--- config.mk ---
export PLATFORM = asap7
export DESIGN_NAME = hazard_control_unit
export DESIGN_NICKNAME = d
export VERILOG_FILES = /design/src/rtl/hazard_control_unit.sv
export SDC_FILE = /design/constraint.sdc
export NUM_CORES = 1
export LEC_CHECK = 0
export BUFFER_PORTS_ARGS = -buffer_cell BUFx3_ASAP7_75t_R
export CAP_MARGIN = 20
export CORE_ASPECT_RATIO = 1.75
export CORE_MARGIN = 1
export CORE_UTILIZATION = 50
export CORNER = BC
export CTS_CLUSTER_SIZE = 14
export DETAILED_ROUTE_END_ITERATION = 7
export PLACE_DENSITY = 0.78
export SLEW_MARGIN = 5
export SYNTH_ARGS = -nofsm -noshare
export SYNTH_HDL_FRONTEND = slang
export SYNTH_SLANG_ARGS = --single-unit
export TNS_END_PERCENT = 100
--- constraint.sdc ---
# times in ps, capacitances in fF
create_clock -name clk -period 290 [get_ports clk]
set_input_delay 14.5 -clock clk [delete_from_list [all_inputs] [get_ports clk]]
set_output_delay 14.5 -clock clk [all_outputs]
set_load 1 [all_outputs]
--- src/rtl/hazard_control_unit.sv ---
// hazard_control_unit
//   Stall/flush/forwarding controller for a 5-stage RV32 pipeline. One registered
//   FSM (IDLE / LOAD_WAIT / MD_BUSY) plus a small down-counter drives the IF/ID,
//   ID/EX and EX/MEM pipeline-register mux selects. The outputs are combinational
//   from the state and the current-cycle hazard inputs, so a hazard is stalled in
//   the same cycle it is seen. EX operand-forward selects are purely combinational.
//   Saturating performance counters track stall cycles and branch flushes.
// Ports
//   clk, rst                      clock, async active-high reset
//   rs1_id/rs2_id, rs*_valid_id   ID-stage sources and their use bits
//   rs1_ex/rs2_ex                 EX-stage sources (forwarding compare)
//   rd_*/we_*                     EX/MEM/WB destinations and write enables
//   load_ex/load_mem              load flags in EX and MEM
//   md_start_ex                   first-cycle pulse of a mul/div in EX
//   branch_taken                  EX redirect
//   cnt_clr                       synchronous perf counter clear
//   do_stall, mux_if_pm, mux_id_pm, ex_hold   pipeline control
//   fwd_a, fwd_b                  00 regfile, 01 MEM, 10 WB
//   stall_cnt, flush_cnt          saturating perf counters
module hazard_control_unit #(
  parameter int REG_AW   = 5,
  parameter int LOAD_LAT = 1,
  parameter int MD_LAT   = 4,
  parameter int FWD_EN   = 1,
  parameter int CNT_W    = 16
) (
  input  logic              clk,
  input  logic              rst,
  input  logic [REG_AW-1:0] rs1_id,
  input  logic [REG_AW-1:0] rs2_id,
  input  logic              rs1_valid_id,
  input  logic              rs2_valid_id,
  input  logic [REG_AW-1:0] rs1_ex,
  input  logic [REG_AW-1:0] rs2_ex,
  input  logic [REG_AW-1:0] rd_ex,
  input  logic              we_ex,
  input  logic              load_ex,
  input  logic              md_start_ex,
  input  logic [REG_AW-1:0] rd_mem,
  input  logic              we_mem,
  input  logic              load_mem,
  input  logic [REG_AW-1:0] rd_wb,
  input  logic              we_wb,
  input  logic              branch_taken,
  input  logic              cnt_clr,
  output logic              do_stall,
  output logic [1:0]        mux_if_pm,
  output logic [1:0]        mux_id_pm,
  output logic              ex_hold,
  output logic [1:0]        fwd_a,
  output logic [1:0]        fwd_b,
  output logic [CNT_W-1:0]  stall_cnt,
  output logic [CNT_W-1:0]  flush_cnt
);

  localparam int MAXL = (LOAD_LAT > MD_LAT) ? LOAD_LAT : MD_LAT;
  localparam int CW   = (MAXL > 1) ? $clog2(MAXL) : 1;

  localparam logic [1:0] S_IDLE = 2'd0;
  localparam logic [1:0] S_LW   = 2'd1;
  localparam logic [1:0] S_MD   = 2'd2;

  localparam logic [1:0] PM_NORM = 2'b00;
  localparam logic [1:0] PM_NOP  = 2'b01;
  localparam logic [1:0] PM_FRZ  = 2'b10;

  // Reload values; the IDLE cycle that detects the event is itself the first
  // stall cycle, so LOAD_WAIT covers LOAD_LAT-1 more cycles and MD_BUSY covers
  // MD_LAT-2 more (mul/div freezes MD_LAT-1 cycles in total).
  localparam logic [CW-1:0] LW_RELOAD = CW'((LOAD_LAT > 1) ? LOAD_LAT - 2 : 0);
  localparam logic [CW-1:0] MD_RELOAD = CW'((MD_LAT > 2) ? MD_LAT - 3 : 0);

  logic [1:0]       state_q, state_d;
  logic [CW-1:0]    cnt_q, cnt_d;
  logic [CNT_W-1:0] stall_cnt_q, flush_cnt_q;
  logic             stall, flush, hold;
  logic [1:0]       if_pm, id_pm;
  logic             hz_load, hz_raw;

  // x0 never matches; an unused source never matches.
  function automatic logic hit(input logic [REG_AW-1:0] src, input logic v,
                               input logic [REG_AW-1:0] rd, input logic we);
    return v & we & (rd != '0) & (src == rd);
  endfunction

  function automatic logic [1:0] fwd_sel(input logic [REG_AW-1:0] src);
    if (hit(src, 1'b1, rd_mem, we_mem & ~load_mem)) return 2'b01;
    if (hit(src, 1'b1, rd_wb, we_wb))               return 2'b10;
    return 2'b00;
  endfunction

  assign hz_load = load_ex & (hit(rs1_id, rs1_valid_id, rd_ex, we_ex) |
                              hit(rs2_id, rs2_valid_id, rd_ex, we_ex));

  // Interlock mode: any in-flight producer in EX or MEM blocks the ID read.
  assign hz_raw = (FWD_EN == 0) &
                  (hit(rs1_id, rs1_valid_id, rd_ex,  we_ex)  |
                   hit(rs2_id, rs2_valid_id, rd_ex,  we_ex)  |
                   hit(rs1_id, rs1_valid_id, rd_mem, we_mem) |
                   hit(rs2_id, rs2_valid_id, rd_mem, we_mem));

  assign fwd_a = (FWD_EN != 0) ? fwd_sel(rs1_ex) : 2'b00;
  assign fwd_b = (FWD_EN != 0) ? fwd_sel(rs2_ex) : 2'b00;

  always_comb begin
    state_d = state_q;
    cnt_d   = cnt_q;
    if_pm   = PM_NORM;
    id_pm   = PM_NORM;
    hold    = 1'b0;
    stall   = 1'b0;
    flush   = 1'b0;
    case (state_q)
      S_IDLE: begin
        if (branch_taken) begin
          if_pm = PM_NOP;
          id_pm = PM_NOP;
          flush = 1'b1;
        end else if (md_start_ex && (MD_LAT > 1)) begin
          if_pm = PM_FRZ;
          id_pm = PM_FRZ;
          hold  = 1'b1;
          stall = 1'b1;
          if (MD_LAT > 2) begin
            state_d = S_MD;
            cnt_d   = MD_RELOAD;
          end
        end else if (hz_load || hz_raw) begin
          if_pm = PM_FRZ;
          id_pm = PM_NOP;
          stall = 1'b1;
          if (LOAD_LAT > 1) begin
            state_d = S_LW;
            cnt_d   = LW_RELOAD;
          end
        end
      end
      S_LW: begin
        if (branch_taken) begin
          if_pm   = PM_NOP;
          id_pm   = PM_NOP;
          flush   = 1'b1;
          state_d = S_IDLE;
        end else begin
          if_pm = PM_FRZ;
          id_pm = PM_NOP;
          stall = 1'b1;
          if (cnt_q == '0) state_d = S_IDLE;
          else             cnt_d   = cnt_q - CW'(1);
        end
      end
      S_MD: begin
        // Branches and hazards wait until the mul/div releases EX.
        if_pm = PM_FRZ;
        id_pm = PM_FRZ;
        hold  = 1'b1;
        stall = 1'b1;
        if (cnt_q == '0) state_d = S_IDLE;
        else             cnt_d   = cnt_q - CW'(1);
      end
      default: state_d = S_IDLE;
    endcase
  end

  always_ff @(posedge clk or posedge rst) begin
    if (rst) begin
      state_q <= S_IDLE;
      cnt_q   <= '0;
    end else begin
      state_q <= state_d;
      cnt_q   <= cnt_d;
    end
  end

  always_ff @(posedge clk or posedge rst) begin
    if (rst) begin
      stall_cnt_q <= '0;
      flush_cnt_q <= '0;
    end else if (cnt_clr) begin
      stall_cnt_q <= '0;
      flush_cnt_q <= '0;
    end else begin
      if (stall && (stall_cnt_q != '1)) stall_cnt_q <= stall_cnt_q + CNT_W'(1);
      if (flush && (flush_cnt_q != '1)) flush_cnt_q <= flush_cnt_q + CNT_W'(1);
    end
  end

  // Held in reset the pipeline sees plain pass-through, whatever the inputs say.
  assign do_stall  = stall & ~rst;
  assign ex_hold   = hold & ~rst;
  assign mux_if_pm = rst ? PM_NORM : if_pm;
  assign mux_id_pm = rst ? PM_NORM : id_pm;
  assign stall_cnt = stall_cnt_q;
  assign flush_cnt = flush_cnt_q;

endmodule
* Yosys cells after proc, flatten, opt, wreduce, memory -nomap -nowiden
Index checks and enable logic that the tools add are counted.
Word-level totals: bits in registers 36, output and inout port bits 42, word-level logic and storage cells 101
Cells by class: $add $sub $neg 3, eq/ne operators 13, reductions and logical operators 13, multiplexer cells 49, bitwise gates (word level) 19
Operators with widths (number):
- $mux 16 | 4
- $mux 2 | 24
- $add 16x1->16 const B | 2
- $ne 16x16->1 const B | 2
- $eq 5x5->1 | 6
- $pmux 2 s3 | 4
- $and 1x1->1 | 16
- $mux 1 | 15
- $reduce_bool 5->1 | 3
- $ne 2x2->1 const B | 3
- $logic_not 2->1 | 2
- $reduce_and 4->1 | 1
- $reduce_bool 2->1 | 2
- $pmux 1 s3 | 1
- $reduce_bool 3->1 | 1
- $eq 2x1->1 const B | 1
- $eq 2x2->1 const B | 1
- $logic_and 1x1->1 | 2
- $not 1->1 | 2
- $pmux 1 s2 | 1
- $reduce_and 2->1 | 1
- $reduce_or 2->1 | 1
- $sub 2x1->2 const B | 1
- $or 1x1->1 | 1

* Logic depth before layout (Yosys ltp)
Gate-level depths: netlist of run 1.
depth after elaboration 12, gate-level depth with buffers 9, depth with buffers taken out 7

* Least setup slack after synthesis of run 1
Ideal clock, no wire load.
path type flip-flop to flip-flop, start point reg stall_cnt_q[0] (netlist: stall_cnt[0]), end point reg stall_cnt_q[5] (netlist: stall_cnt[5]), data arrival time 246.1 ps, data required time 275.2 ps, library setup time 14.8 ps, period minus slack after synthesis 260.9 ps, stages on the path, launching flop included 9, path slack 29.1 ps, buffers on the path 2, path through DFFASRHQNx1 > OR5x1 > OR4x2 > OR4x2 > OA22x2 > BUFx6f > BUFx12f > NAND2x1 > AND3x2
On the way: longest elaborated chain between the ends 3
RTL lines:
- start: declaration | RTL line 75 | logic [CNT_W-1:0] stall_cnt_q, flush_cnt_q;
- start signal: assignment | RTL line 183 | if (stall && (stall_cnt_q != '1)) stall_cnt_q <= stall_cnt_q + CNT_W'(1);
- $add 16x1->16 or $ne 16x16->1 (tied branches) | RTL line 183
- $mux 16 or $logic_and 1x1->1 (tied branches) | RTL line 183
- $mux 16 or $reduce_bool 2->1 (tied branches)
Parallel ways exist; a longest one is shown, timed or not. The select of a mux whose other input is x is not followed. A chain may end at the register's enable or synchronous reset.

* Worst setup path after layout of run 1
start point reg stall_cnt_q[4] (netlist: stall_cnt[4]), end point reg stall_cnt_q[5] (netlist: stall_cnt[5])
Same word-level chain as after synthesis.

==> results.tsv, run 1 <==
stage	metric	value	unit
detailed_routing	wl_m3	412	um
logic_synthesis	synth.distinct_cells	30	
timing	fin_ws	21.7	ps
hold_path	min_path_type	in -> reg	
power_and_ir_drop	total_power	0.000485	W
setup_path	critPathBufInv	0	
detailed_routing	wirelength	756	um
floorplan	fp.dieW	8.49	um
detailed_routing	wl_m4	100	um
floorplan	die_area	113	um2
hold_path	hp-start	branch_taken	
detailed_routing	drtPass1Iterations	4	
timing	setup_viol_count_final	0	
setup_path	start_kind	register	
setup_path	crit_path_end_kind	register	
setup_path	reg2reg_to	stall_cnt[5]	
setup_path	crit_arrival	296	ps
layout	stdcell_count	483	
logic_synthesis	synthArstFlopShare	100	%
timing	period_needed	268	ps
timing	slew_viol_final	0	
power_and_ir_drop	pwr-share-seq	29.9	%
detailed_routing	routedWlPerCell	1.57	um
timing	fin_crit_sh	92.5	%
setup_path	r2r_setup_slack	22	ps
logic_synthesis	synthAdderAreaFrac	0	%
floorplan	die_h	13.4	um
placed_design	dp_cells	471	
hold_path	holdPathStages	4	
layout	layout-drive-gt1-share	42.6	%
logic_synthesis	avgSynthCellArea	0.136	um2
detailed_routing	drc	0	
run_status	status	completed	
setup_path	crit_type	reg -> reg	
setup_path	critPathMaxStageDelay	45	ps
clock_tree	cts.sinks	36	
floorplan	core_area	71.1	um2
setup_path	ff2ff_path_depth	6	
power_and_ir_drop	netSwitchingFraction	37.4	%
grt	grt_overflow	0	
floorplan	io_pins	89	
clock_tree	path_clk_slew	16	ps
timing	finalClockSkew	1.98	ps
clock_tree	cts_inserted_buffers	5	
placed_design	numPortBuffers	88	
clock_tree	cts_tree	built	
timing	tightest_slew	133	ps
grt	grt_start_max_net_pins	32	
logic_synthesis	synth_comb_area_leader	simple AND/OR/NAND/NOR gates	
placed_design	detailedPlace.worstSlack	24.0	ps
detailed_routing	vias	2839	
clock_tree	cts_resized	0	
layout	diodes	0	
setup_path	critPathMaxFanout	18	
setup_path	slowest_stage	DFFASRHQNx1	
logic_synthesis	synth-xor-area-share	15.7	%
power_and_ir_drop	power_switching	0.000182	W
run	cap_violations	0	
logic_synthesis	synth_ff_type	DFFASRHQNx1	
detailed_routing	ant_nets	0	
layout	area_growth	33.0	%
grt	grt_pass1_vias	2887	
grt	grt_pass1_wl	1270	um
clock_tree	clkLatencyLatePin	41	ps
placed_design	gp_congestion	0.575	
setup_path	crit_chain	OR5x1, OR4x2, OR4x2, OA22x2, NAND2x1, AND3x2	
logic_synthesis	synth_compound_area_share	13.2	%
hold_path	whs_endpoint	state_q[0]	
detailed_routing	avgViaCountPerCell	5.88	
power_and_ir_drop	irDropWorstVdd	2.52	mV
logic_synthesis	netlist_instances	271	
logic_synthesis	synth_simple_gate_area_share	26.2	%
timing	fin_tns_setup	0	ps
detailed_routing	wl_m2	210	um
clock_tree	cts_max_path_buffers	2	
timing	max_freq	3730	MHz
grt	grt_usage	8.75	%
setup_path	worstPathRequired	318	ps
power_and_ir_drop	power_frac_clock	25.7	%
logic_synthesis	netlist_area	36.8	um2
setup_path	crit_top_cell	OR4x2	
power_and_ir_drop	combPwrFrac	44.4	%
clock_tree	cts-root-buf	BUFx4	
power_and_ir_drop	powerDensity	9900	mW/mm2
timing	final-hold-violation-count	0	
floorplan	rows	41	
timing	maxSlewHeadroom	58.5	%
placed_design	dp_hpwl	628	um
timing	rsz0062_at_grt	false	
layout	design_area	49.0	um2
logic_synthesis	synthTopCellsByArea	DFFASRHQNx1, XNOR2x2, INVx1	
layout	nNetsFinal	447	
logic_synthesis	seq_area_frac_synth	37.0	%
power_and_ir_drop	internal_power	0.000304	W
power_and_ir_drop	leakagePower	27.7	nW
floorplan	initial_utilization	51.8	%
setup_path	rr_startpoint	stall_cnt[4]	
detailed_routing	drt_first_iter_violations	41	
logic_synthesis	synth_top_cell_area_share	37.0	%
layout	fill_cells	395	
logic_synthesis	ys_warn_count	1	
placed_design	place_area	47.9	um2
clock_tree	cts_htree_levels	2	
logic_synthesis	synth_largest_area_cell	DFFASRHQNx1	
setup_path	critPathTopFamily	simple AND/OR/NAND/NOR gates	
logic_synthesis	ys_ff_latch	36	
## per-layer routing
metal,global-route usage [%],part of all wire [%],vias up
M1,-,-,1138
M2,14.7,28,1495
M3,19.2,54,173
M4,5.37,13,33
M5,3.44,4.2,0
M6,0,0,0
M7,0,0,-
## cell families after synthesis
group / after synthesis
AO/OA/AOI/OAI: 43
XOR/XNOR: 36
buffers and inverters: 54
flip-flops: 36
other: 1
AND/OR/NAND/NOR: 101
## placed cells by master, fill, tap and decap left out, types with 7 or more instances in the layout
master / n
NAND2x1: 14
NOR2x1: 12
BUFx3: 91
OR4x1: 8
OAI21x1: 9
OR5x1: 7
OA211x2: 10
XNOR2x2: 34
AO21x1: 11
AND2x2: 7
OR3x1: 12
INVx1: 46
DFFASRHQNx1: 36
TIEHIx1: 36
AND3x1: 22
## how the worst max path moves through the flow
stage	cells past startpoint	to	start
floorplan	8	stall_cnt[5]	stall_cnt[0]
global placement	6	stall_cnt[5]	stall_cnt[1]
detailed placement	6	stall_cnt[5]	stall_cnt[1]
CTS	6	stall_cnt[5]	stall_cnt[4]
global route	6	stall_cnt[5]	stall_cnt[1]
finish	6	stall_cnt[5]	stall_cnt[4]
## worst reg2reg max path, stage by stage (launching register included)
cell	delay, ps
DFFASRHQNx1	45
OR5x1	44
OR4x2	39
OR4x2	40
OA22x2	42
NAND2x1	24
AND3x2	23
## area by class of cell
cell class              instances  area [um2]  area share [%]
inverters                      46        2.01            4.11
multi-input cells             180        20.3            41.4
well taps                      82        2.39            4.88
flip-flops and latches         36        13.6            27.8
tie cells                      36        1.57            3.21
repair buffers                 95        8.25            16.8
clock buffers                   8       0.831            1.70
## repair_timing
action,CTS,global route
setup buffers,0,0
hold endpoints to repair,12,0
hold buffers,4,0
endpoints found under the setup margin,0,0
## per-stage QoR
stage | hold WS [ps] | utilization (%)
after floorplan | 29.8 | -
after global placement | 24.9 | 67.3
after detailed placement | 24.9 | 67.3
after CTS | 3.40 | 68.9
after global routing | 4.11 | 68.9
final | 4.24 | 68.9
## power by group through the flow
stage               combinational (W)  clock [W]  sequential, W
floorplan                    0.000174          0       0.000148
global placement             0.000213          0       0.000148
detailed placement           0.000215          0       0.000148
CTS                          0.000216   0.000127       0.000145
global route                 0.000225   0.000133       0.000146
finish                       0.000216   0.000125       0.000145
## Yosys cell counts, drive strengths merged (4+ instances only)
| cell | count |
|---|---|
| XNOR2 | 34 |
| OR2 | 5 |
| AND2 | 7 |
| NOR2 | 12 |
| OR3 | 13 |
| AOI21 | 5 |
| AND3 | 23 |
| AND5 | 4 |
| INV | 46 |
| OA211 | 10 |
| OR4 | 10 |
| AO21 | 11 |
| OA21 | 4 |
| OR5 | 7 |
| BUF | 8 |
| NAND2 | 14 |
| OAI21 | 9 |
| AND4 | 6 |
| DFFASRHQN | 36 |
## registers in the layout (all words and copies together), names as in the netlist
register and flops:
cnt_q 2, flush_cnt 16, stall_cnt 16, state_q 2
Power figures use the tool's default switching activity.
==> run 2, diff against run 1 <==
ABC_AREA = 1   (was not set)
BUFFER_PORTS_ARGS = -buffer_cell BUFx2_ASAP7_75t_R   (was -buffer_cell BUFx3_ASAP7_75t_R)
PLACE_DENSITY = 0.75   (was 0.78)
==> run 2 against run 1 <==
Via count is 28% higher. Combinational power grew 51%. Clock power grew 35%. Sequential share of layout area fell by 6.1 points. Count of clock-buffer cells in the layout is the same. Non-clock buffer count is 1 higher. Critical path depth rose by 2. Worst hold slack got worse by 3.4 ps. Maximum frequency rose by 2.0%. Worst setup slack gained 5.3 ps. Utilization is 6.5 points lower. Final cell count grew 31%. Largest cell class unchanged. Largest power group unchanged.
==> results.tsv, run 2 <==
stage	metric	value	unit
grt	grt_pass1_wl	1670	um
power_and_ir_drop	netSwitchingFraction	43.0	%
detailed_routing	ant_nets	0	
detailed_routing	wl_m2	303	um
grt	grt_start_max_net_pins	31	
timing	fin_crit_sh	90.7	%
logic_synthesis	synth_comb_area_leader	simple AND/OR/NAND/NOR gates	
logic_synthesis	ys_ff_latch	36	
logic_synthesis	netlist_area	51.7	um2
layout	diodes	0	
layout	design_area	62.8	um2
placed_design	gp_congestion	0.573	
placed_design	dp_hpwl	839	um
detailed_routing	avgViaCountPerCell	5.74	
clock_tree	path_clk_slew	16	ps
logic_synthesis	synth_largest_area_cell	DFFASRHQNx1	
logic_synthesis	synth_top_cell_area_share	26.4	%
setup_path	crit_type	reg -> out	
logic_synthesis	netlist_instances	404	
timing	maxSlewHeadroom	64.0	%
logic_synthesis	seq_area_frac_synth	26.4	%
layout	postLayoutCoreUtil	62.4	%
power_and_ir_drop	internal_power	0.000376	W
timing	max_freq	3800	MHz
grt	grt_pass1_vias	3705	
detailed_routing	highest_layer	M5	
setup_path	rr_startpoint	stall_cnt[4]	
logic_synthesis	synth-xor-area-share	11.2	%
layout	fill_cells	569	
floorplan	die_area	150	um2
grt	grt_usage	8.69	%
setup_path	worstPathRequired	276	ps
detailed_routing	routedWlPerCell	1.56	um
logic_synthesis	ys_warn_count	1	
floorplan	initial_utilization	51.3	%
layout	layout_common_cells	BUFx2, NAND2x1, INVx1	
floorplan	core_area	101	um2
setup_path	crit_chain	INVx1, NOR2x1, INVx1, AOI21x1, AOI21x1, BUFx3, NOR2x1, BUFx2	
layout	layout-drive-gt1-share	33.2	%
layout	stdcell_count	631	
power_and_ir_drop	power_switching	0.000283	W
floorplan	rows	49	
setup_path	critPathMaxFanout	6	
power_and_ir_drop	power_frac_clock	25.6	%
setup_path	start_kind	register	
logic_synthesis	synthArstFlopShare	100	%
placed_design	dp_cells	622	
detailed_routing	drc	0	
setup_path	startpoint	state_q[1]	
clock_tree	cts_inserted_buffers	5	
clock_tree	clkLatencyLatePin	42	ps
clock_tree	cts-root-buf	BUFx4	
power_and_ir_drop	pwr-share-seq	24.9	%
logic_synthesis	synthTopCellsByArea	DFFASRHQNx1, NAND2x1, AOI21x1	
logic_synthesis	synthAdderAreaFrac	0	%
clock_tree	cts_tree	built	
timing	rsz0062_at_grt	false	
logic_synthesis	synth_simple_gate_area_share	37.1	%
timing	setup_viol_count_final	0	
power_and_ir_drop	powerDensity	10500	mW/mm2
layout	area_growth	21.6	%
timing	finalClockSkew	2.28	ps
setup_path	critPathBufInv	4	
setup_path	slowest_stage	DFFASRHQNx1	
timing	slew_viol_final	0	
setup_path	crit_path_end_kind	primary output	
timing	period_needed	263	ps
detailed_routing	wirelength	983	um
detailed_routing	drt_first_iter_violations	62	
layout	nNetsFinal	579	
timing	final-hold-violation-count	0	
floorplan	io_pins	89	
detailed_routing	wl_m4	92	um
detailed_routing	wl_m3	557	um
floorplan	die_h	15.4	um
logic_synthesis	synth_most_common_cell	NAND2x1	
setup_path	critPathMaxStageDelay	56	ps
placed_design	place_area	61.6	um2
clock_tree	cts.sinks	36	
setup_path	crit_arrival	248	ps
timing	tightest_slew	115	ps
power_and_ir_drop	irDropWorstVdd	3.95	mV
power_and_ir_drop	leakagePower	33.8	nW
clock_tree	cts_htree_levels	2	
placed_design	numPortBuffers	88	
timing	fin_tns_setup	0	ps
logic_synthesis	synth_ff_type	DFFASRHQNx1	
logic_synthesis	synth_compound_area_share	16.1	%
clock_tree	cts_max_path_buffers	2	
logic_synthesis	avgSynthCellArea	0.128	um2
run_status	status	completed	
detailed_routing	vias	3621	
setup_path	critPathTopFamily	buffers and inverters	
layout	final_common_cell	BUFx2	
grt	grt_overflow	0	
detailed_routing	drtPass1Iterations	4	
run	cap_violations	0	
hold_path	min_path_type	in -> async	
logic_synthesis	synth_common_cells	NAND2x1, INVx1, DFFASRHQNx1, NOR2x1, AOI21x1	
logic_synthesis	synth.distinct_cells	37	
timing	hold_ws	0.818	ps
clock_tree	post-cts-setup-buffers	0	
power_and_ir_drop	combPwrFrac	49.5	%
floorplan	fp.dieW	9.68	um
## run 2: metrics by stage
| step | power [W] | worst slack [ps] |
|---|---|---|
| after floorplan | 0.000436 | 45.2 |
| after global placement | 0.000492 | 39.1 |
| after detailed placement | 0.000495 | 33.7 |
| after CTS | 0.000663 | 27.7 |
| after global routing | 0.000683 | 17.0 |
| final | 0.000659 | 27.0 |
## run 2: area by class of cell
| cell class | count | area (um2) | share of cell area, % |
|---|---|---|---|
| clock buffers | 8 | 1.15 | 1.83 |
| inverters | 67 | 3.19 | 5.08 |
| multi-input cells | 290 | 33.2 | 52.9 |
| flip-flops and latches | 36 | 13.6 | 21.7 |
| well taps | 98 | 2.86 | 4.55 |
| tie cells | 36 | 1.57 | 2.51 |
| repair buffers | 96 | 7.16 | 11.4 |
## run 2: final timing paths
kind                            endpoint  slack, ps  cells after the start
setup / recovery                do_stall         27                      8
hold / removal                  cnt_q[1]        0.8                      3
setup reg to reg            stall_cnt[9]         31                      8
hold reg to reg            stall_cnt[14]         39                      1
max in group asynchronous   flush_cnt[1]        221                      4
min in group clk              state_q[0]          2                      3
## run 2: tightest hold or removal path: stages
cell and delay [ps]:
BUFx2 10, BUFx2 13, INVx1 30
## run 2: kinds of logic (layout without fill, tap and decap cells)
group | after synthesis | after routing
AND/OR/NAND/NOR | 181 | 181
flip-flops | 36 | 36
other | 1 | 36
AO/OA/AOI/OAI | 73 | 73
buffers and inverters | 77 | 171
XOR/XNOR | 36 | 36
## run 2: repair_timing
action                    in CTS  in global routing
hold endpoints to repair       9                  0
hold buffers                   1                  0
resized for setup              0                  0
## run 2: power groups by stage
stage	sequential (W)	clock, W	combinational [W]
2_1_floorplan	0.000165	0	0.000271
3_5_place_dp	0.000167	0	0.000327
5_1_grt	0.000165	0.000175	0.000342
6_report	0.000164	0.000169	0.000327
3_3_place_gp	0.000167	0	0.000325
4_1_cts	0.000164	0.000171	0.000329
## run 2: layer usage
layer | global-route usage, % | vias up
M6 | 0 | 0
M1 | - | 1476
M5 | 2.50 | 0
M2 | 15.5 | 1951
M4 | 3.97 | 35
M7 | 0 | -
M3 | 19.8 | 159
==> run 3, diff against run 2 <==
ABC_AREA = not set   (was 1)
HOLD_SLACK_MARGIN = 2.0   (was not set)
PLACE_DENSITY = 0.78   (was 0.75)
==> run 3 against run 2 <==
Utilization grew 5.0 points. Global-route usage increased by 0.18 points. Die area decreased by 24%. Maximum frequency decreased by 2.7%. Critical endpoint is now stall_cnt[5]. Largest power group unchanged.
==> results.tsv, run 3 (synthesis gave the netlist of run 1 again) <==
stage	metric	value	unit
timing	setup_viol_count_final	0	
floorplan	rows	41	
setup_path	critPathBufInv	0	
floorplan	die_h	13.4	um
setup_path	slowest_stage	DFFASRHQNx1	
detailed_routing	drt_first_iter_violations	61	
setup_path	critPathMaxStageDelay	49	ps
clock_tree	cts_inserted_buffers	5	
grt	grt_pass1_wl	1270	um
setup_path	worstPathRequired	319	ps
power_and_ir_drop	leakagePower	25.6	nW
timing	period_needed	270	ps
detailed_routing	routedWlPerCell	1.59	um
layout	nNetsFinal	449	
grt	grt_overflow	0	
timing	fin_tns_setup	0	ps
detailed_routing	ant_nets	0	
clock_tree	clkLatencyLatePin	42	ps
setup_path	crit_type	reg -> reg	
clock_tree	cts_tree	built	
layout	design_area	48.0	um2
clock_tree	path_clk_slew	18	ps
setup_path	crit_chain	OR5x1, OR4x2, OR4x2, OA22x2, NAND2x1, AND3x2	
layout	final_common_cell	BUFx2	
hold_path	hp-start	branch_taken	
timing	fin_crit_sh	93.2	%
setup_path	crit_path_end_kind	register	
grt	grt_start_max_net_pins	31	
detailed_routing	vias	2911	
setup_path	critPathMaxFanout	18	
floorplan	fp.dieW	8.49	um
layout	layout_common_cells	BUFx2, INVx1, DFFASRHQNx1, TIEHIx1, XNOR2x2	
hold_path	min_path_type	in -> reg	
layout	diodes	0	
floorplan	initial_utilization	51.8	%
floorplan	io_pins	89	
setup_path	reg2reg_to	stall_cnt[5]	
clock_tree	post-cts-setup-buffers	0	
setup_path	ff2ff_path_depth	6	
timing	maxSlewHeadroom	65.8	%
detailed_routing	drtPass1Iterations	3	
setup_path	crit_arrival	299	ps
run_status	status	completed	
clock_tree	cts_resized	0	
timing	rsz0062_at_grt	false	
floorplan	die_area	113	um2
clock_tree	cts_max_path_buffers	2	
setup_path	crit_top_cell	OR4x2	
hold_path	holdPathStages	4	
layout	layout-drive-gt1-share	42.9	%
timing	tightest_slew	109	ps
setup_path	rr_startpoint	stall_cnt[1]	
timing	finalClockSkew	2.95	ps
clock_tree	cts.sinks	36	
setup_path	start_kind	register	
grt	grt_usage	8.87	%
hold_path	whs_endpoint	state_q[0]	
setup_path	r2r_setup_slack	20	ps
timing	final-hold-violation-count	0	
placed_design	gp_congestion	0.590	
floorplan	core_area	71.1	um2
clock_tree	cts-root-buf	BUFx4	
power_and_ir_drop	irDropWorstVdd	2.72	mV
run	cap_violations	0	
detailed_routing	wirelength	773	um
layout	area_growth	30.2	%
detailed_routing	drc	0	
placed_design	dp_hpwl	641	um
grt	grt_pass1_vias	2915	
clock_tree	cts_hold_buf	5	
setup_path	cp.depth	6	
timing	max_freq	3700	MHz
setup_path	startpoint	stall_cnt[1]	
power_and_ir_drop	powerDensity	10100	mW/mm2
clock_tree	cts_htree_levels	2	
setup_path	critPathTopFamily	simple AND/OR/NAND/NOR gates	
placed_design	numPortBuffers	88	
detailed_routing	avgViaCountPerCell	6.00	
placed_design	place_area	46.7	um2
timing	slew_viol_final	0	
==> run 3: worst max path at each step <==
stage / to / slack, ps
final: stall_cnt[5] / 20
after CTS: stall_cnt[5] / 20
after global placement: stall_cnt[5] / 28
after global routing: stall_cnt[5] / 14
after floorplan: stall_cnt[5] / 29
after detailed placement: stall_cnt[5] / 23
==> run 3: per-layer routing <==
layer	wire length (um)	vias to the layer above	global-route usage [%]
M1	-	1142	-
M2	216	1545	14.2
M3	423	182	19.9
M4	95	42	4.95
M5	37	0	4.03
M6	0	0	0
M7	0	-	0
==> run 3: power breakdown <==
group	leakage, nW	switching (W)	internal, W	total [W]
clock	0.723	0.0000672	0.0000684	0.000136
sequential	3.64	0.0000160	0.000129	0.000145
combinational	21.2	0.000107	0.0000996	0.000206
==> run 3: cell type report <==
type | instances | area [um2]
clock buffers | 6 | 0.744
clock inverters | 2 | 0.160
fillers | 423 | 23.2
inverters | 46 | 2.01
multi-input cells | 180 | 20.3
flip-flops and latches | 36 | 13.6
well taps | 82 | 2.39
tie cells | 36 | 1.57
repair buffers | 97 | 7.13
==> run 3: through the flow <==
step           cells  setup WS (ps)  power, W  utilization, %  hold slack, ps
6_report         485           19.7  0.000486            67.4            4.01
5_1_grt          485           14.3  0.000504            67.4            4.05
4_1_cts          485           20.1  0.000488            67.4            3.00
3_5_place_dp     472           22.8  0.000352            65.6            28.1
3_3_place_gp     472           27.7  0.000350            65.6            27.8
2_1_floorplan    306           29.1  0.000322               -            29.8
==> run 3: worst reg2reg max path: stages, from the launching register on <==
cell	delay, ps
DFFASRHQNx1	49
OR5x1	42
OR4x2	39
OR4x2	40
OA22x2	42
NAND2x1	23
AND3x2	23
